$ cat src/rtl/vga_timing_pkg.sv
// Shared timing constants, axis record and sizing helpers for the video timing generator.
package vga_timing_pkg;

  localparam int unsigned DEF_H_DISPLAY = 800;
  localparam int unsigned DEF_H_FRONT   = 56;
  localparam int unsigned DEF_H_SYNC    = 120;
  localparam int unsigned DEF_H_BACK    = 64;
  localparam int unsigned DEF_V_DISPLAY = 600;
  localparam int unsigned DEF_V_FRONT   = 37;
  localparam int unsigned DEF_V_SYNC    = 6;
  localparam int unsigned DEF_V_BACK    = 23;

  typedef struct packed {
    int unsigned display;
    int unsigned front;
    int unsigned sync;
    int unsigned back;
  } axis_t;

  function automatic int unsigned total(input axis_t a);
    return a.display + a.front + a.sync + a.back;
  endfunction

  // Bits needed to hold counts 0..n-1.
  function automatic int unsigned cnt_width(input int unsigned n);
    return (n <= 1) ? 1 : $clog2(n);
  endfunction

endpackage

$ cat src/rtl/vga_axis_timer.sv
// One raster axis: wrapping position counter plus sync-window and active-region decode.
module vga_axis_timer
  import vga_timing_pkg::*;
#(
  parameter int unsigned DISPLAY = 8,
  parameter int unsigned FRONT   = 2,
  parameter int unsigned SYNC    = 3,
  parameter int unsigned BACK    = 1,
  parameter int unsigned W       = 4
) (
  input  logic         clk,
  input  logic         rst_n,
  input  logic         inc_i,
  input  logic         clr_i,
  output logic [W-1:0] cnt_o,
  output logic         wrap_o,
  output logic         sync_o,
  output logic         active_o
);

  localparam int unsigned TOTAL = total(axis_t'{DISPLAY, FRONT, SYNC, BACK});

  logic [W-1:0] cnt_q, cnt_d;

  assign wrap_o = inc_i && (cnt_q == W'(TOTAL - 1));

  // Clear wins over increment so a restart lands exactly on zero.
  always_comb begin
    cnt_d = cnt_q;
    if (clr_i) begin
      cnt_d = '0;
    end else if (wrap_o) begin
      cnt_d = '0;
    end else if (inc_i) begin
      cnt_d = cnt_q + 1'b1;
    end
  end

  always_ff @(posedge clk or negedge rst_n) begin
    if (!rst_n) begin
      cnt_q <= '0;
    end else begin
      cnt_q <= cnt_d;
    end
  end

  assign cnt_o    = cnt_q;
  assign sync_o   = (cnt_q >= W'(DISPLAY + FRONT)) && (cnt_q < W'(DISPLAY + FRONT + SYNC));
  assign active_o = (cnt_q < W'(DISPLAY));

endmodule

$ cat src/rtl/vga_timing_gen.sv
// Parametrised video timing generator driven by a pixel enable.
// Define VGA_TIMING_PREFETCH_EN to add the LEAD-deep output delay and early fetch port.
module vga_timing_gen
  import vga_timing_pkg::*;
#(
  parameter int unsigned H_DISPLAY = DEF_H_DISPLAY,
  parameter int unsigned H_FRONT   = DEF_H_FRONT,
  parameter int unsigned H_SYNC    = DEF_H_SYNC,
  parameter int unsigned H_BACK    = DEF_H_BACK,
  parameter int unsigned V_DISPLAY = DEF_V_DISPLAY,
  parameter int unsigned V_FRONT   = DEF_V_FRONT,
  parameter int unsigned V_SYNC    = DEF_V_SYNC,
  parameter int unsigned V_BACK    = DEF_V_BACK,
  parameter bit          HS_POL    = 1'b1,
  parameter bit          VS_POL    = 1'b1,
  parameter int unsigned X_W       = 11,
  parameter int unsigned Y_W       = 10
`ifdef VGA_TIMING_PREFETCH_EN
  , parameter int unsigned LEAD    = 4
`endif
) (
  input  logic           clk,
  input  logic           rst_n,
  input  logic           pix_en,
  input  logic           restart,
  output logic           hsync,
  output logic           vsync,
  output logic           de,
  output logic           vblank,
  output logic [X_W-1:0] x,
  output logic [Y_W-1:0] y,
  output logic           line_start,
  output logic           frame_start
`ifdef VGA_TIMING_PREFETCH_EN
  , output logic           fetch_valid,
  output logic [X_W-1:0] fetch_x,
  output logic [Y_W-1:0] fetch_y
`endif
);

  localparam int unsigned H_TOTAL = total(axis_t'{H_DISPLAY, H_FRONT, H_SYNC, H_BACK});
  localparam int unsigned V_TOTAL = total(axis_t'{V_DISPLAY, V_FRONT, V_SYNC, V_BACK});

  if (H_DISPLAY == 0 || H_FRONT == 0 || H_SYNC == 0 || H_BACK == 0 ||
      V_DISPLAY == 0 || V_FRONT == 0 || V_SYNC == 0 || V_BACK == 0) begin : g_zero_chk
    $fatal(1, "vga_timing_gen: timing fields must be non-zero");
  end
  if (X_W < cnt_width(H_TOTAL) || Y_W < cnt_width(V_TOTAL)) begin : g_width_chk
    $fatal(1, "vga_timing_gen: X_W/Y_W too narrow for the totals");
  end

`ifdef VGA_TIMING_PREFETCH_EN
  if (LEAD < 1) begin : g_lead_chk
    $fatal(1, "vga_timing_gen: LEAD must be at least 1");
  end
  localparam int DEPTH = LEAD + 1;
`else
  localparam int DEPTH = 1;
`endif

  // Packed output word: {hsync, vsync, de, vblank, line_start, frame_start, x, y}.
  localparam int OW     = X_W + Y_W + 6;
  localparam int FS_B   = X_W + Y_W;
  localparam int LS_B   = FS_B + 1;
  localparam int VB_B   = FS_B + 2;
  localparam int DE_B   = FS_B + 3;
  localparam int VS_B   = FS_B + 4;
  localparam int HS_B   = FS_B + 5;
  localparam logic [OW-1:0] RST_VEC = {~HS_POL, ~VS_POL, 4'b0000, {(X_W + Y_W){1'b0}}};

  logic [X_W-1:0] h_cnt;
  logic [Y_W-1:0] v_cnt;
  logic           h_wrap, h_sync_act, h_act;
  logic           v_sync_act, v_act, v_wrap_unused;

  vga_axis_timer #(
    .DISPLAY(H_DISPLAY), .FRONT(H_FRONT), .SYNC(H_SYNC), .BACK(H_BACK), .W(X_W)
  ) u_h_timer (
    .clk     (clk),
    .rst_n   (rst_n),
    .inc_i   (pix_en),
    .clr_i   (restart),
    .cnt_o   (h_cnt),
    .wrap_o  (h_wrap),
    .sync_o  (h_sync_act),
    .active_o(h_act)
  );

  vga_axis_timer #(
    .DISPLAY(V_DISPLAY), .FRONT(V_FRONT), .SYNC(V_SYNC), .BACK(V_BACK), .W(Y_W)
  ) u_v_timer (
    .clk     (clk),
    .rst_n   (rst_n),
    .inc_i   (h_wrap),
    .clr_i   (restart),
    .cnt_o   (v_cnt),
    .wrap_o  (v_wrap_unused),
    .sync_o  (v_sync_act),
    .active_o(v_act)
  );

  logic [OW-1:0] dec;

  assign dec = {h_sync_act ? HS_POL : ~HS_POL,
                v_sync_act ? VS_POL : ~VS_POL,
                h_act && v_act,
                ~v_act,
                h_cnt == '0,
                (h_cnt == '0) && (v_cnt == '0),
                h_cnt,
                v_cnt};

  // Stage 0 holds the fresh decode; later stages (prefetch builds only) delay it.
  logic [DEPTH-1:0][OW-1:0] pipe_q, pipe_d;

  always_comb begin
    pipe_d = pipe_q;
    if (restart) begin
      pipe_d = {DEPTH{RST_VEC}};
    end else if (pix_en) begin
      pipe_d[0] = dec;
      for (int i = 1; i < DEPTH; i++) begin
        pipe_d[i] = pipe_q[i-1];
      end
    end
  end

  always_ff @(posedge clk or negedge rst_n) begin
    if (!rst_n) begin
      pipe_q <= {DEPTH{RST_VEC}};
    end else begin
      pipe_q <= pipe_d;
    end
  end

  logic [OW-1:0] out_w;
  assign out_w = pipe_q[DEPTH-1];

  assign y           = out_w[Y_W-1:0];
  assign x           = out_w[Y_W +: X_W];
  assign frame_start = out_w[FS_B];
  assign line_start  = out_w[LS_B];
  assign vblank      = out_w[VB_B];
  assign de          = out_w[DE_B];
  assign vsync       = out_w[VS_B];
  assign hsync       = out_w[HS_B];

`ifdef VGA_TIMING_PREFETCH_EN
  assign fetch_valid = pipe_q[0][DE_B];
  assign fetch_x     = pipe_q[0][Y_W +: X_W];
  assign fetch_y     = pipe_q[0][Y_W-1:0];
`endif

endmodule

$ cat config.mk
export PLATFORM = ihp-sg13g2
export DESIGN_NAME = vga_timing_gen
export DESIGN_NICKNAME = d
export VERILOG_FILES = /design/src/rtl/vga_timing_pkg.sv /design/src/rtl/vga_axis_timer.sv /design/src/rtl/vga_timing_gen.sv
export SDC_FILE = /design/constraint.sdc
export NUM_CORES = 1
export LEC_CHECK = 0
export BUFFER_PORTS_ARGS = -buffer_cell sg13g2_buf_2
export CORE_ASPECT_RATIO = 2
export CORE_MARGIN = 20
export CORE_UTILIZATION = 52
export DETAILED_ROUTE_END_ITERATION = 8
export GPL_TIMING_DRIVEN = 0
export PLACE_DENSITY = 0.81
export SYNTH_ARGS = -nofsm -noshare
export SYNTH_HDL_FRONTEND = slang
export SYNTH_SLANG_ARGS = --single-unit
export TNS_END_PERCENT = 10
$ cat constraint.sdc
create_clock -name clk -period 1 [get_ports clk]
set_clock_uncertainty 0.1 [all_clocks]
set_input_delay 0 -clock clk [delete_from_list [all_inputs] [get_ports clk]]
set_output_delay 0 -clock clk [all_outputs]
set_load 0.02 [all_outputs]
* Yosys cells after proc, flatten, opt, wreduce, memory -nomap -nowiden
Index checks and enable logic that the tools add are counted.
** Cells by class
- $add $sub $neg :: 2
- Magnitude comparators :: 6
- Equality and inequality tests :: 2
- Muxes and demuxes :: 10
- Bitwise gates (word level) :: 1
- Reductions and logical operators :: 11
** Operator list (number)
- two-way mux 27 bit :: 2
- two-way mux 11 bit :: 3
- two-way mux 10 bit :: 3
- less-than comparator 11 x 10 -> 1 bit (second input constant) :: 2
- less-than comparator 10 bit (second input constant) :: 2
- adder 11 x 1 -> 11 bit (second input constant) :: 1
- equality test 11 bit (second input constant) :: 1
- >= comparator 11 x 10 -> 1 bit (second input constant) :: 1
- logical NOT 11 bit :: 1
- adder 10 x 1 -> 10 bit (second input constant) :: 1
- equality test 10 bit (second input constant) :: 1
- >= comparator 10 bit (second input constant) :: 1
- logical NOT 10 bit :: 1
- logical AND 1 bit :: 6
- nonzero test 3 bit :: 2
- two-way mux 1 bit :: 2
- nonzero test 2 bit :: 1
- inverter 1 bit :: 1
** Storage, ports and cells
- Register bits :: 48
- Input bits :: 4

* Longest topological paths before layout
Gate-level depths: netlist of run 1.
- Depth after elaboration :: 5
- Mapped depth :: 7
- Gate-level depth less buffers :: 4

* By module
Synthesis of run 1 repeated with hierarchy kept, for this count alone.
** Second synthesis, totals
- Cells, all modules :: 264
- Area, all modules :: 4381.7 µm²
** Modules (own cells, without submodules)
- vga_timing_gen :: instances 1, cells each 125, area an instance 2168.2 µm², sequential area each 1322.7 µm²
- vga_axis_timer at u_h_timer :: instances 1, cells each 69, area an instance 1130.3 µm², sequential area each 538.9 µm²
- vga_axis_timer at u_v_timer :: instances 1, cells each 70, area an instance 1083.2 µm², sequential area each 489.9 µm²

* Least setup slack after synthesis of run 1
No wires, ideal clock.
- Path kind :: reg2reg
- Start :: register u_h_timer.cnt_q[4], in the netlist u_h_timer.cnt_o[4]
- End :: register u_v_timer.cnt_q[8], in the netlist u_v_timer.cnt_o[8]
- Setup time :: 0.122 ns
- Arrival :: 0.908 ns
- Path slack :: -0.130 ns
- Cell stages (with the launch flop) :: 6
- Path buffers :: 1
- Clock period less this slack :: 1.130 ns
- Cell sequence :: dfrbpq_1 > nor3_1 > nand4_1 > buf_4 > nor4_2 > mux2_1
** On the way
- Longest elaborated chain between the ends :: 5
- Elaborated cells on any way between the ends :: 6
- Classes of those cells :: eq/ne (1); mux (2); reduce/logical (3)
** Ends and longest elaborated chain
- start: declaration :: RTL line vga_axis_timer.sv:23 : logic [W-1:0] cnt_q, cnt_d;
- start signal: assignment :: RTL line vga_axis_timer.sv:43 : cnt_q <= cnt_d;
- equality test 11 bit (*) :: RTL line vga_axis_timer.sv:25 : assign wrap_o = inc_i && (cnt_q == W'(TOTAL - 1));
- logical AND 1 bit (*) :: RTL line vga_axis_timer.sv:25
- logical AND 1 bit :: RTL line vga_axis_timer.sv:25
- two-way mux 10 bit :: RTL line vga_axis_timer.sv:32 : end else if (wrap_o) begin
- two-way mux 10 bit :: RTL line vga_axis_timer.sv:30 : if (clr_i) begin
- end signal: assignment :: RTL line vga_axis_timer.sv:43
- end: declaration :: RTL line vga_axis_timer.sv:23
Mark *: on every way between the ends. The rest lies on a longest branch, timed or not.
A chain may end at the register's enable or synchronous reset.

* Final worst setup path of run 1
- Start :: register u_h_timer.cnt_q[1], in the netlist u_h_timer.cnt_o[1]
- End :: register u_v_timer.cnt_q[9], in the netlist u_v_timer.cnt_o[9]
Same word-level chain as after synthesis.

==> impl_results.rst, run 1 <==
.. list-table::
   :header-rows: 1

   * - Metric
     - Value
   * - Failing checks
     - setup timing
   * - Die Y
     - 171 um
   * - Antenna violations before repair
     - 0
   * - Fraction of final layout cells with drive strength greater than 1
     - 0.211
   * - Unrepaired setup endpoints after global routing
     - yes
   * - Sum of negative setup slack
     - -2.73 ns
   * - Number of warnings printed during yosys synthesis
     - 1
   * - Power density over the cells
     - about 660 nW/um^2
   * - Count of inserted tapcells
     - 0
   * - Root Buffer
     - buf_4
   * - Layout Area Growth over Synthesis
     - 25.1%
   * - Category of the most critical setup path
     - reg -> reg
   * - Wire length reported by the detailed router
     - 9.71 mm
   * - Overall power of the completed layout
     - approximately 3700 uW
   * - Final RePlAce weighted congestion
     - 0.461
   * - Level count of the clock H-tree
     - 3
   * - CTS tree
     - built
   * - Highest net fanout along the worst path
     - 8
   * - DR DRC count
     - 0
   * - Max VDD drop
     - 3.58 mV
   * - Worst min path class
     - in -> reg
   * - Post-route minimum period
     - 1.22 ns
   * - Number of flip-flops and latches in the synthesized netlist
     - 48
   * - Critical path required time
     - 1.02 ns
   * - Max Cap Violations
     - 0
   * - Dpl hpwl
     - 7.06 mm
   * - Post-synthesis instance total
     - 275
   * - Detail Route Antenna Nets
     - 0
   * - Number of pins exceeding their max-slew limit in the final report
     - 0
   * - Effective utilization at floorplan
     - 0.535
   * - CTS clock-pin slew for the worst setup and hold paths
     - about 0.050 ns
   * - Seq/Total Area, Yosys
     - 0.524
   * - Overflow left after global routing
     - 0
   * - Routed via count divided by cell count
     - around 6.4
   * - Layout net count
     - approximately 370
   * - Area of the die
     - about 18,000 um^2
   * - Avg Cell Area, Syn
     - 16.3 um^2
   * - Core Area
     - 8390 um^2
   * - Fill cell total of the finished layout
     - 414
   * - Horiz. Die Dim
     - roughly 110 um
   * - Arrival time reported for the critical path endpoint
     - 1.24 ns
   * - Post-place setup slack
     - -0.494 ns
   * - Storage element area
     - ~2400 um^2
   * - Critical Path Start Type
     - flip-flop
   * - Wire length of the first global-routing pass
     - approximately 15 mm
   * - Final Setup Violations
     - 18
   * - Initial DRT Pass Iterations
     - 4
   * - Insertion delay to the later sink of the worst-skew pair
     - 0.23 ns
   * - Area used by multi-input combinational logic
     - 2010 um^2
   * - Critical path endpoint category
     - flip-flop
   * - Main synth FF type
     - dfrbpq_1
   * - Leakage component of the power
     - 0.205 uW
   * - Share of the clock period used by the worst path after layout
     - 1.22
   * - Number of buffers added by the clock tree synthesis step
     - 9
   * - Pin count of the biggest net entering global routing
     - 9
   * - Result of the run
     - finished, violations left
   * - Number of vias in the routed layout
     - 2,365
   * - Worst slew slack as a fraction of its limit
     - 0.906
   * - Worst-margin pin slew
     - 0.237 ns
   * - Average detailed-routed wire length per instance
     - 26.3 um
   * - Antenna diode count
     - 0
   * - Syn_nets
     - 279
   * - Area of the mapped netlist
     - 4490 um^2
   * - Post-synth cell types
     - 27
   * - Number of placement rows
     - 34
   * - Upper clock frequency limit
     - 0.819 GHz
   * - Number of top-level pins
     - 31
   * - Number of max-fanout violations in the final report
     - 0
   * - Setup ws final
     - -0.221 ns
   * - Number of sinks handled by clock tree synthesis
     - 48
   * - Count of final hold-check violations
     - 0
   * - Overall Global Routing Usage
     - 0.0761
   * - Iter 0 DRT Violations
     - 203
   * - Number of global-route vias before repair
     - 2,187
   * - Worst-case clock buffer depth
     - 2
   * - Number of I/O port buffers
     - 28
registers in the layout (all words and copies together) (netlist names):
name and cells:
out_w 27, u_h_timer.cnt_o 11, u_v_timer.cnt_o 10
area by class of cell:
class,count,area share
buffer,17,0.0349
clock buffer,16,0.0323
inverter,7,0.00679
multi-input combinational,202,0.358
sequential,48,0.423
timing repair buffer,79,0.146
metal layers:
layer / track usage / routed length [um]
Metal2: 0.240 / 5470
Metal3: 0.0833 / 3250
Metal4: 0.00247 / 992
Metal5: 0 / 0
path summary, 6_finish.rpt:
check,slack [ns],endpoint,depth (start not counted),startpoint
max in group asynchronous,0.34,out_w[11],4,rst_n
hold reg to reg,0.19,out_w[21],2,out_w[21]
min in group asynchronous,0.08,u_h_timer.cnt_o[2],3,rst_n
setup reg to reg,-0.22,u_v_timer.cnt_o[9],8,u_h_timer.cnt_o[1]
hold / removal,0.02,out_w[24],4,restart
setup / recovery,-0.22,u_v_timer.cnt_o[9],8,u_h_timer.cnt_o[1]
power by group:
group / total [uW] / internal (uW) / switching (uW)
clock: 827 / 409 / 417
sequential: 2640 / 2630 / 14.8
combinational: 217 / 88.0 / 129
metrics by stage:
stage,instances,hold slack (ns),utilization,cell area (um^2)
CTS,359,0.00386,0.656,5500
detailed placement,326,0.161,0.588,4930
global route,369,0.0189,0.669,5610
global placement,303,0.156,0.568,4760
finish,369,0.0200,0.669,5610
floorplan,275,-0.00299,-,4510
cells in the final DEF (no fill, tap or decap), drive strengths merged, types with 4 or more instances in the layout:
master / n
a21oi: 30
and2: 5
buf: 104
dfrbpq: 48
dlygate4sd3: 7
inv: 7
nand2: 37
nand2b: 28
nand3: 10
nand3b: 4
nand4: 7
nor2: 21
nor3: 11
nor4: 7
o21ai: 13
or3: 5
or4: 4
xnor2: 5
xor2: 4
synth_stat cells, drive strengths merged (7+ instances only):
library cell	n	area share
nand3	10	0.020
buf	18	0.040
nand2	37	0.060
inv	7	0.0085
dfrbpq	48	0.52
o21ai	13	0.026
a21oi	30	0.061
nor4	7	0.019
nor2	21	0.034
nand2b	28	0.057
nand4	7	0.017
nor3	11	0.024
cells by family (layout without fill, tap and decap cells):
group | after synthesis | after routing | share of synthesized area
DFF | 48 | 48 | 0.524
buffers and inverters | 25 | 119 | 0.0489
and+or+nand+nor | 144 | 144 | 0.291
AOI/OAI and AO/OA | 46 | 46 | 0.0942
muxes | 3 | 3 | 0.0121
xor gates and xnor gates | 9 | 9 | 0.0291
worst max-delay path, cell delays in order (launching register included):
cell and delay, ns:
dfrbpq_2 0.22, and3_1 0.16, nand4_1 0.14, buf_4 0.12
buf_16 0.08, buf_16 0.07, buf_16 0.07, nand3b_1 0.10
nand3_1 0.05
repair_timing:
item / CTS / global route
hold endpoints to repair: 10 / 0
resized for setup: 29 / 11
setup buffers: 9 / 11
pin swaps: 13 / 9
setup endpoints to repair: 20 / 23
hold buffers: 8 / 0
cloned: 0 / 0
(Power assumes the default switching activity.)
==> inputs of run 2 (changes only) <==
--- a/config.mk
+++ b/config.mk
@@ -9,3 +9,3 @@
 export CORE_ASPECT_RATIO = 2
-export CORE_MARGIN = 20
+export CORE_MARGIN = 22
 export CORE_UTILIZATION = 52
--- a/constraint.sdc
+++ b/constraint.sdc
@@ -4,2 +4,2 @@
 set_output_delay 0 -clock clk [all_outputs]
-set_load 0.02 [all_outputs]
+set_load 0.1 [all_outputs]
==> run 2 against run 1 <==
  * The flow still finishes with violations (setup timing)
  * Setup slack got worse by 0.00058 ns
  * Die area increased by 6.2%
  * Largest cell class unchanged
  * Combinational power increased by 27%
  * Routed wire length increased by 6.2%
  * Sequential cell count unchanged
  * Hold slack got worse by 0.014 ns
==> impl_results.rst, run 2 (synthesis results as in run 1) <==
.. list-table::
   :header-rows: 1

   * - Metric
     - Value
   * - R2r worst-path depth
     - 8 (unchanged)
   * - Number of sinks handled by clock tree synthesis
     - 48 (unchanged)
   * - Endpoint of the lowest-slack register-to-register path
     - u_v_timer.cnt_o[0] (was u_v_timer.cnt_o[9])
   * - Number of placed instances with taps included
     - 326 (unchanged)
   * - Worst-margin pin slew
     - 0.253 ns (was 0.237 ns)
   * - Die Y
     - 175 um (was 171 um)
   * - Setup ws final
     - -0.221 ns (about the same)
   * - Average detailed-routed wire length per instance
     - 28.0 um (was 26.3 um)
   * - Arrival time reported for the critical path endpoint
     - 1.23 ns (was 1.24 ns)
   * - Power density over the cells
     - 672 nW/um^2 (was 657 nW/um^2)
   * - Overflow left after global routing
     - 0 (unchanged)
   * - CTS clock-pin slew for the worst setup and hold paths
     - 0.05 ns (about the same)
   * - Post-route minimum period
     - 1.22 ns (about the same)
   * - Result of the run
     - finished, violations left (unchanged)
   * - DR DRC count
     - 0 (unchanged)
   * - Initial DRT Pass Iterations
     - 4 (unchanged)
   * - Highest net fanout along the worst path
     - 8 (unchanged)
   * - Critical Path Start Type
     - flip-flop (unchanged)
   * - Count of inserted tapcells
     - 0 (unchanged)
   * - CTS tree
     - built (unchanged)
   * - Worst-case clock buffer depth
     - 2 (unchanged)
   * - Flip-flop count of the largest register after layout
     - 27 (unchanged)
   * - Upper clock frequency limit
     - 0.819 GHz (about the same)
   * - Number of pins exceeding their max-slew limit in the final report
     - 0 (unchanged)
   * - Wire length reported by the detailed router
     - 10.3 mm (was 9.71 mm)
   * - Critical path endpoint category
     - flip-flop (unchanged)
   * - Detail Route Antenna Nets
     - 0 (unchanged)
   * - Final RePlAce weighted congestion
     - 0.498 (was 0.461)
   * - Max Cap Violations
     - 0 (unchanged)
   * - Origin of the critical flop-to-flop path
     - u_h_timer.cnt_o[1] (unchanged)
   * - Number of top-level pins
     - 31 (unchanged)
   * - Number of I/O port buffers
     - 28 (unchanged)
   * - Category of the most critical setup path
     - reg -> reg (unchanged)
   * - Count of final hold-check violations
     - 0 (unchanged)
   * - Root Buffer
     - buf_4 (unchanged)
   * - Worst min path class
     - in -> async (was in -> reg)
   * - Level count of the clock H-tree
     - 3 (unchanged)
   * - Most frequent cells in the layout
     - 52 x buf_1, 36 x dfrbpq_1, 35 x nand2_1, 35 x buf_2, 30 x a21oi_1 (was 51 x buf_1, 37 x dfrbpq_1, 35 x nand2_1)
   * - Layout net count
     - 367 (was 368)
   * - Antenna diode count
     - 0 (unchanged)
   * - Horiz. Die Dim
     - 110 um (was 106 um)
   * - Layout Area Growth over Synthesis
     - 24.5% (was 25.1%)
   * - Area of the die
     - 19,200 um^2 (was 18,100 um^2)
   * - Number of vias in the routed layout
     - 2,394 (was 2,365)
   * - Most common cell after layout, fill and taps aside
     - buf_1 (unchanged)
   * - Effective utilization at floorplan
     - 0.535 (unchanged)
   * - Fin cells
     - 368 (was 369)
   * - Total non-filler cell area in the finished layout
     - 5580 um^2 (was 5610 um^2)
   * - Flop-to-flop setup slack
     - -0.22 ns (about the same)
   * - Overall power of the completed layout
     - 3750 uW (was 3690 uW)
   * - Core Area
     - 8390 um^2 (unchanged)
   * - Number of max-fanout violations in the final report
     - 0 (unchanged)
   * - Fin util
     - 0.665 (was 0.669)
   * - Leakage component of the power
     - 0.210 uW (was 0.205 uW)
   * - Overall Global Routing Usage
     - 0.0740 (was 0.0761)
   * - Routed via count divided by cell count
     - 6.51 (was 6.41)
   * - Antenna violations before repair
     - 0 (unchanged)
   * - Share of the clock period used by the worst path after layout
     - 1.22 (about the same)
   * - Fraction of final layout cells with drive strength greater than 1
     - 0.212 (was 0.211)
   * - Number of placement rows
     - 34 (unchanged)
   * - Worst slew slack as a fraction of its limit
     - 0.899 (was 0.906)
   * - Number of global-route vias before repair
     - 2,214 (was 2,187)
   * - Critical path required time
     - 1.01 ns (was 1.02 ns)
   * - Insertion delay to the later sink of the worst-skew pair
     - 0.23 ns (about the same)
   * - Iter 0 DRT Violations
     - 194 (was 203)
   * - Number of buffers added by the clock tree synthesis step
     - 9 (unchanged)
   * - Final Setup Violations
     - 20 (was 18)
   * - Dpl hpwl
     - 7.27 mm (was 7.06 mm)
   * - Unrepaired setup endpoints after global routing
     - yes (unchanged)
   * - Pin count of the biggest net entering global routing
     - 9 (unchanged)
   * - Wire length of the first global-routing pass
     - 15.2 mm (was 14.6 mm)
   * - Sum of negative setup slack
     - -2.86 ns (was -2.73 ns)
   * - Failing checks
     - setup timing (unchanged)
   * - Fill cell total of the finished layout
     - 396 (was 414)
   * - Area after DPL
     - 4930 um^2 (unchanged)
   * - Max VDD drop
     - 5.84 mV (was 3.58 mV)
run 2: worst max path at each step:
stage / slack (ns) / cells after the start / end / from
global route: -0.24 / 8 / u_v_timer.cnt_o[0] / u_h_timer.cnt_o[1]
global placement: -0.19 / 4 / u_v_timer.cnt_o[9] / u_v_timer.cnt_o[2]
finish: -0.22 / 8 / u_v_timer.cnt_o[0] / u_h_timer.cnt_o[1]
floorplan: -0.08 / 6 / u_v_timer.cnt_o[8] / u_h_timer.cnt_o[6]
detailed placement: -0.52 / 8 / u_v_timer.cnt_o[1] / u_h_timer.cnt_o[1]
CTS: -0.19 / 9 / u_v_timer.cnt_o[1] / u_h_timer.cnt_o[6]
run 2: what timing repair did:
item                       in CTS  in global routing
cloned                          0                  0
pin swaps                      14                  7
gates resized for setup        30                 11
hold buffers                    4                  2
setup endpoints to repair      20                 29
hold endpoints to repair        8                  1
setup buffers                  10                 11
run 2: critical path, stage by stage, from the launching register on:
cell and delay (ns):
dfrbpq_2 0.22, and3_1 0.13, nand4_1 0.15, buf_4 0.13
buf_16 0.08, buf_16 0.07, buf_16 0.07, xnor2_1 0.09
nor2_1 0.06
run 2: area by class of cell:
class | count | area [um^2] | share of cell area
Sequential cell | 48 | 2370 | 0.425
Multi-Input combinational cell | 202 | 2000 | 0.358
Timing Repair Buffer | 78 | 797 | 0.143
Buffer | 17 | 196 | 0.0351
Clock buffer | 16 | 181 | 0.0325
Inverter | 7 | 38.1 | 0.00682
run 2: stage by stage:
step	setup slack, ns	hold WS [ns]
6_report	-0.221	0.00626
5_1_grt	-0.240	0.0122
4_1_cts	-0.190	0.00368
3_5_place_dp	-0.516	0.167
3_3_place_gp	-0.189	0.161
2_1_floorplan	-0.0760	-0.00299
run 2: metal layers:
layer	global-route usage	vias up	routed length, um	share of wire
Metal5	0	-	1	0.000097
Metal4	0.0144	2	1270	0.12
Metal3	0.0797	137	3380	0.33
Metal2	0.224	1090	5670	0.55
Metal1	-	1165	-	-
run 2: where the power goes:
part	switching (uW)	internal, uW
logic	185	89.5
registers	16.5	2630
clock network	420	409
total	622	3130
==> inputs of run 3 (changes only) <==
- CORE_ASPECT_RATIO: 2 -> unset
- CORE_UTILIZATION: 52 -> 62
- PLACE_DENSITY: 0.81 -> unset
- PLACE_DENSITY_LB_ADDON: unset -> 0.25
- clock period: 1 -> 1.5 ns (I/O delays scaled with it)
==> run 3 against run 2 <==
  * The flow now finishes without violations
  * Register-to-register slack better by 0.33 ns
  * Critical path depth stayed put
  * Global-route usage is 0.28 points lower
  * Highest routed layer is now Metal4
  * Critical path type unchanged
==> impl_results.rst, run 3 (synthesis results as in run 1) <==
.. list-table::
   :header-rows: 1

   * - Metric
     - Value
   * - Result of the run
     - completed (was finished, violations left)
   * - Average detailed-routed wire length per instance
     - 24.6 um (was 28.0 um)
   * - Setup ws final
     - 0.109 ns (was -0.221 ns)
   * - Power share of the combinational group
     - 0.066 (was 0.073)
   * - Flop-to-flop setup slack
     - 0.11 ns (was -0.22 ns)
   * - Number of sinks handled by clock tree synthesis
     - 48 (unchanged)
   * - Area after DPL
     - 4900 um^2 (was 4930 um^2)
   * - Clock share of power
     - 0.198 (was 0.221)
   * - Largest stage delay on the critical path
     - 0.23 ns (was 0.22 ns)
   * - Horiz. Die Dim
     - 129 um (was 110 um)
   * - Internal power of the cells
     - 2020 uW (was 3130 uW)
   * - Fraction of final layout cells with drive strength greater than 1
     - 0.148 (was 0.212)
   * - Worst hold path endpoint
     - out_w[22]
   * - Number of max-fanout violations in the final report
     - 0 (unchanged)
   * - Share of the clock period used by the worst path after layout
     - 0.927 (was 1.22)
   * - Critical path required time
     - 1.50 ns (was 1.01 ns)
   * - Critical Path Start Type
     - flip-flop (unchanged)
   * - Routed via count divided by cell count
     - 6.31 (was 6.51)
   * - Layout Area Growth over Synthesis
     - 13.4% (was 24.5%)
   * - Arrival time reported for the critical path endpoint
     - 1.40 ns (was 1.23 ns)
   * - R2r worst-path depth
     - 8 (unchanged)
   * - Effective utilization at floorplan
     - 0.635 (was 0.535)
   * - Antenna diode count
     - 0 (unchanged)
   * - Switching Share
     - 0.158 (was 0.166)
   * - DR DRC count
     - 0 (unchanged)
   * - Core Area
     - 7070 um^2 (was 8390 um^2)
   * - Flip-flop count of the largest register after layout
     - 27 (unchanged)
   * - Post-place setup slack
     - 0.00526 ns (was -0.516 ns)
   * - Number of placement rows
     - 22 (was 34)
   * - Number of vias in the routed layout
     - 2,126 (was 2,394)
   * - Cell-by-cell listing of the critical path
     - nor3_1 > nand4_1 > buf_4 > buf_2 > buf_4 > buf_2 > a22oi_1 > a21oi_1 (was and3_1 > nand4_1 > buf_4 > buf_16 > buf_16 > buf_16 > xnor2_1 > nor2_1)
   * - Beginning of the worst hold path
     - out_w[22]
   * - Final RePlAce weighted congestion
     - 0.487 (was 0.498)
   * - Count of final hold-check violations
     - 0 (unchanged)
   * - Overflow left after global routing
     - 0 (unchanged)
   * - CTS tree
     - built (unchanged)
   * - Leakage component of the power
     - 0.148 uW (was 0.210 uW)
   * - Number of buffers added by the clock tree synthesis step
     - 9 (unchanged)
   * - Pin count of the biggest net entering global routing
     - 9 (unchanged)
   * - Number of global-route vias before repair
     - 2,175 (was 2,214)
   * - Critical path endpoint category
     - flip-flop (unchanged)
   * - Endpoint of the lowest-slack register-to-register path
     - u_v_timer.cnt_o[4] (was u_v_timer.cnt_o[0])
   * - Slowest-stage cell, CP
     - dfrbpq_2 (unchanged)
   * - Area of the die
     - 16,700 um^2 (was 19,200 um^2)
   * - Detail Route Antenna Nets
     - 0 (unchanged)
   * - Sum of negative setup slack
     - 0 ns (was -2.86 ns)
   * - Fill cell total of the finished layout
     - 333 (was 396)
   * - Max Cap Violations
     - 0 (unchanged)
   * - Final Setup Violations
     - 0 (was 20)
   * - Power density over the cells
     - 473 nW/um^2 (was 672 nW/um^2)
   * - Antenna violations before repair
     - 0 (unchanged)
   * - Max VDD drop
     - 4.51 mV (was 5.84 mV)
   * - Post-route minimum period
     - 1.39 ns (was 1.22 ns)
   * - Wire length of the first global-routing pass
     - 13.1 mm (was 15.2 mm)
   * - Layout net count
     - 343 (was 367)
   * - Iter 0 DRT Violations
     - 168 (was 194)
   * - Worst min path class
     - reg -> reg (was in -> async)
   * - Sw Pwr
     - 381 uW (was 622 uW)
   * - Level count of the clock H-tree
     - 3 (unchanged)
   * - Overall Global Routing Usage
     - 0.0713 (was 0.0740)
   * - Number of I/O port buffers
     - 28 (unchanged)
   * - Most common cell after layout, fill and taps aside
     - dfrbpq_1 (was buf_1)
   * - Total non-filler cell area in the finished layout
     - 5090 um^2 (was 5580 um^2)
   * - Instance count along the most critical hold path
     - 2
   * - Die Y
     - 129 um (was 175 um)
   * - Number of top-level pins
     - 31 (unchanged)
   * - Initial DRT Pass Iterations
     - 4 (unchanged)
   * - Hold Worst Slack
     - 0.201 ns (was 0.00626 ns)
   * - Count of inserted tapcells
     - 0 (unchanged)
   * - Upper clock frequency limit
     - 0.719 GHz (was 0.819 GHz)
   * - Origin of the critical flop-to-flop path
     - u_h_timer.cnt_o[4] (was u_h_timer.cnt_o[1])
   * - Number of pins exceeding their max-slew limit in the final report
     - 0 (unchanged)
   * - Unrepaired setup endpoints after global routing
     - no (was yes)
   * - WP buf/inv
     - 4 (unchanged)
   * - Category of the most critical setup path
     - reg -> reg (unchanged)
   * - Root Buffer
     - buf_4 (unchanged)
   * - Insertion delay to the later sink of the worst-skew pair
     - 0.23 ns (about the same)
   * - Wire length reported by the detailed router
     - 8.30 mm (was 10.3 mm)
   * - CTS clock-pin slew for the worst setup and hold paths
     - 0.05 ns (about the same)
   * - Worst slew slack as a fraction of its limit
     - 0.897 (was 0.899)
   * - Worst-margin pin slew
     - 0.259 ns (was 0.253 ns)
   * - Most frequent cells in the layout
     - 45 x dfrbpq_1, 37 x nand2_1, 32 x buf_1, 32 x buf_2, 30 x a21oi_1 (was 52 x buf_1, 36 x dfrbpq_1, 35 x nand2_1, 35 x buf_2, 30 x a21oi_1)
   * - Dpl hpwl
     - 6.32 mm (was 7.27 mm)
   * - Worst-case clock buffer depth
     - 2 (unchanged)
   * - Highest net fanout along the worst path
     - 8 (unchanged)
   * - Gate family responsible for the most delay along the worst path
     - buffers and inverters (unchanged)
   * - Share of power burned in registers
     - 0.735 (was 0.705)
## run 3: cell count changes in the layout (fill, tap and decap cells not counted), sizes merged
cell | previous run | this run
dlygate4sd3 | 6 | 3
buf | 105 | 77
## run 3: how the worst max path moves through the flow
stage,from,end,slack (ns),cells after the start
6_report,u_h_timer.cnt_o[4],u_v_timer.cnt_o[4],0.11,8
5_1_grt,u_h_timer.cnt_o[4],u_v_timer.cnt_o[7],0.03,8
4_1_cts,u_h_timer.cnt_o[0],u_v_timer.cnt_o[7],0.002,8
3_5_place_dp,u_h_timer.cnt_o[4],u_v_timer.cnt_o[4],0.005,8
3_3_place_gp,u_h_timer.cnt_o[4],u_v_timer.cnt_o[8],0.27,5
2_1_floorplan,u_h_timer.cnt_o[4],u_v_timer.cnt_o[8],0.37,5
## run 3: timing repair
action                                  in CTS  in global routing
hold endpoints to repair                    14                  0
setup buffers                                0                  0
hold buffers                                 3                  0
resized for setup                            2                  3
endpoints found under the setup margin       3                  6
## run 3: cell type report
type,instances,area [um^2],area share
timing repair buffer,53,466,0.0917
clock buffer,9,131,0.0257
inverter,7,38.1,0.00749
multi-input combinational,202,1910,0.376
sequential,48,2360,0.463
buffer,18,181,0.0357
## run 3: routing by layer
layer | wire length, um | GRT usage | vias up
Metal5 | 0 | 0 | -
Metal4 | 187 | 0 | 0
Metal3 | 3920 | 0.114 | 36
Metal2 | 4190 | 0.179 | 986
Metal1 | - | - | 1104
## run 3: tightest hold or removal path, cell delays in order, from the launching register on
cell	delay, ns
dfrbpq_1	0.18
nand2_1	0.04
nand2_1	0.05
## run 3: power groups by stage
| stage | clock network [uW] | registers (uW) | logic [uW] |
|---|---|---|---|
| final | 477 | 1770 | 160 |
| after global routing | 533 | 1770 | 171 |
| after CTS | 496 | 1770 | 160 |
| after detailed placement | 0 | 1790 | 154 |
| after global placement | 0 | 1790 | 141 |
| after floorplan | 0 | 1830 | 58.8 |
## run 3: through the flow
stage / instances / power, uW / utilization
2_1_floorplan: 275 / 1890 / -
3_3_place_gp: 303 / 1930 / 0.671
3_5_place_dp: 325 / 1940 / 0.693
4_1_cts: 337 / 2420 / 0.719
5_1_grt: 337 / 2470 / 0.720
6_report: 337 / 2400 / 0.720
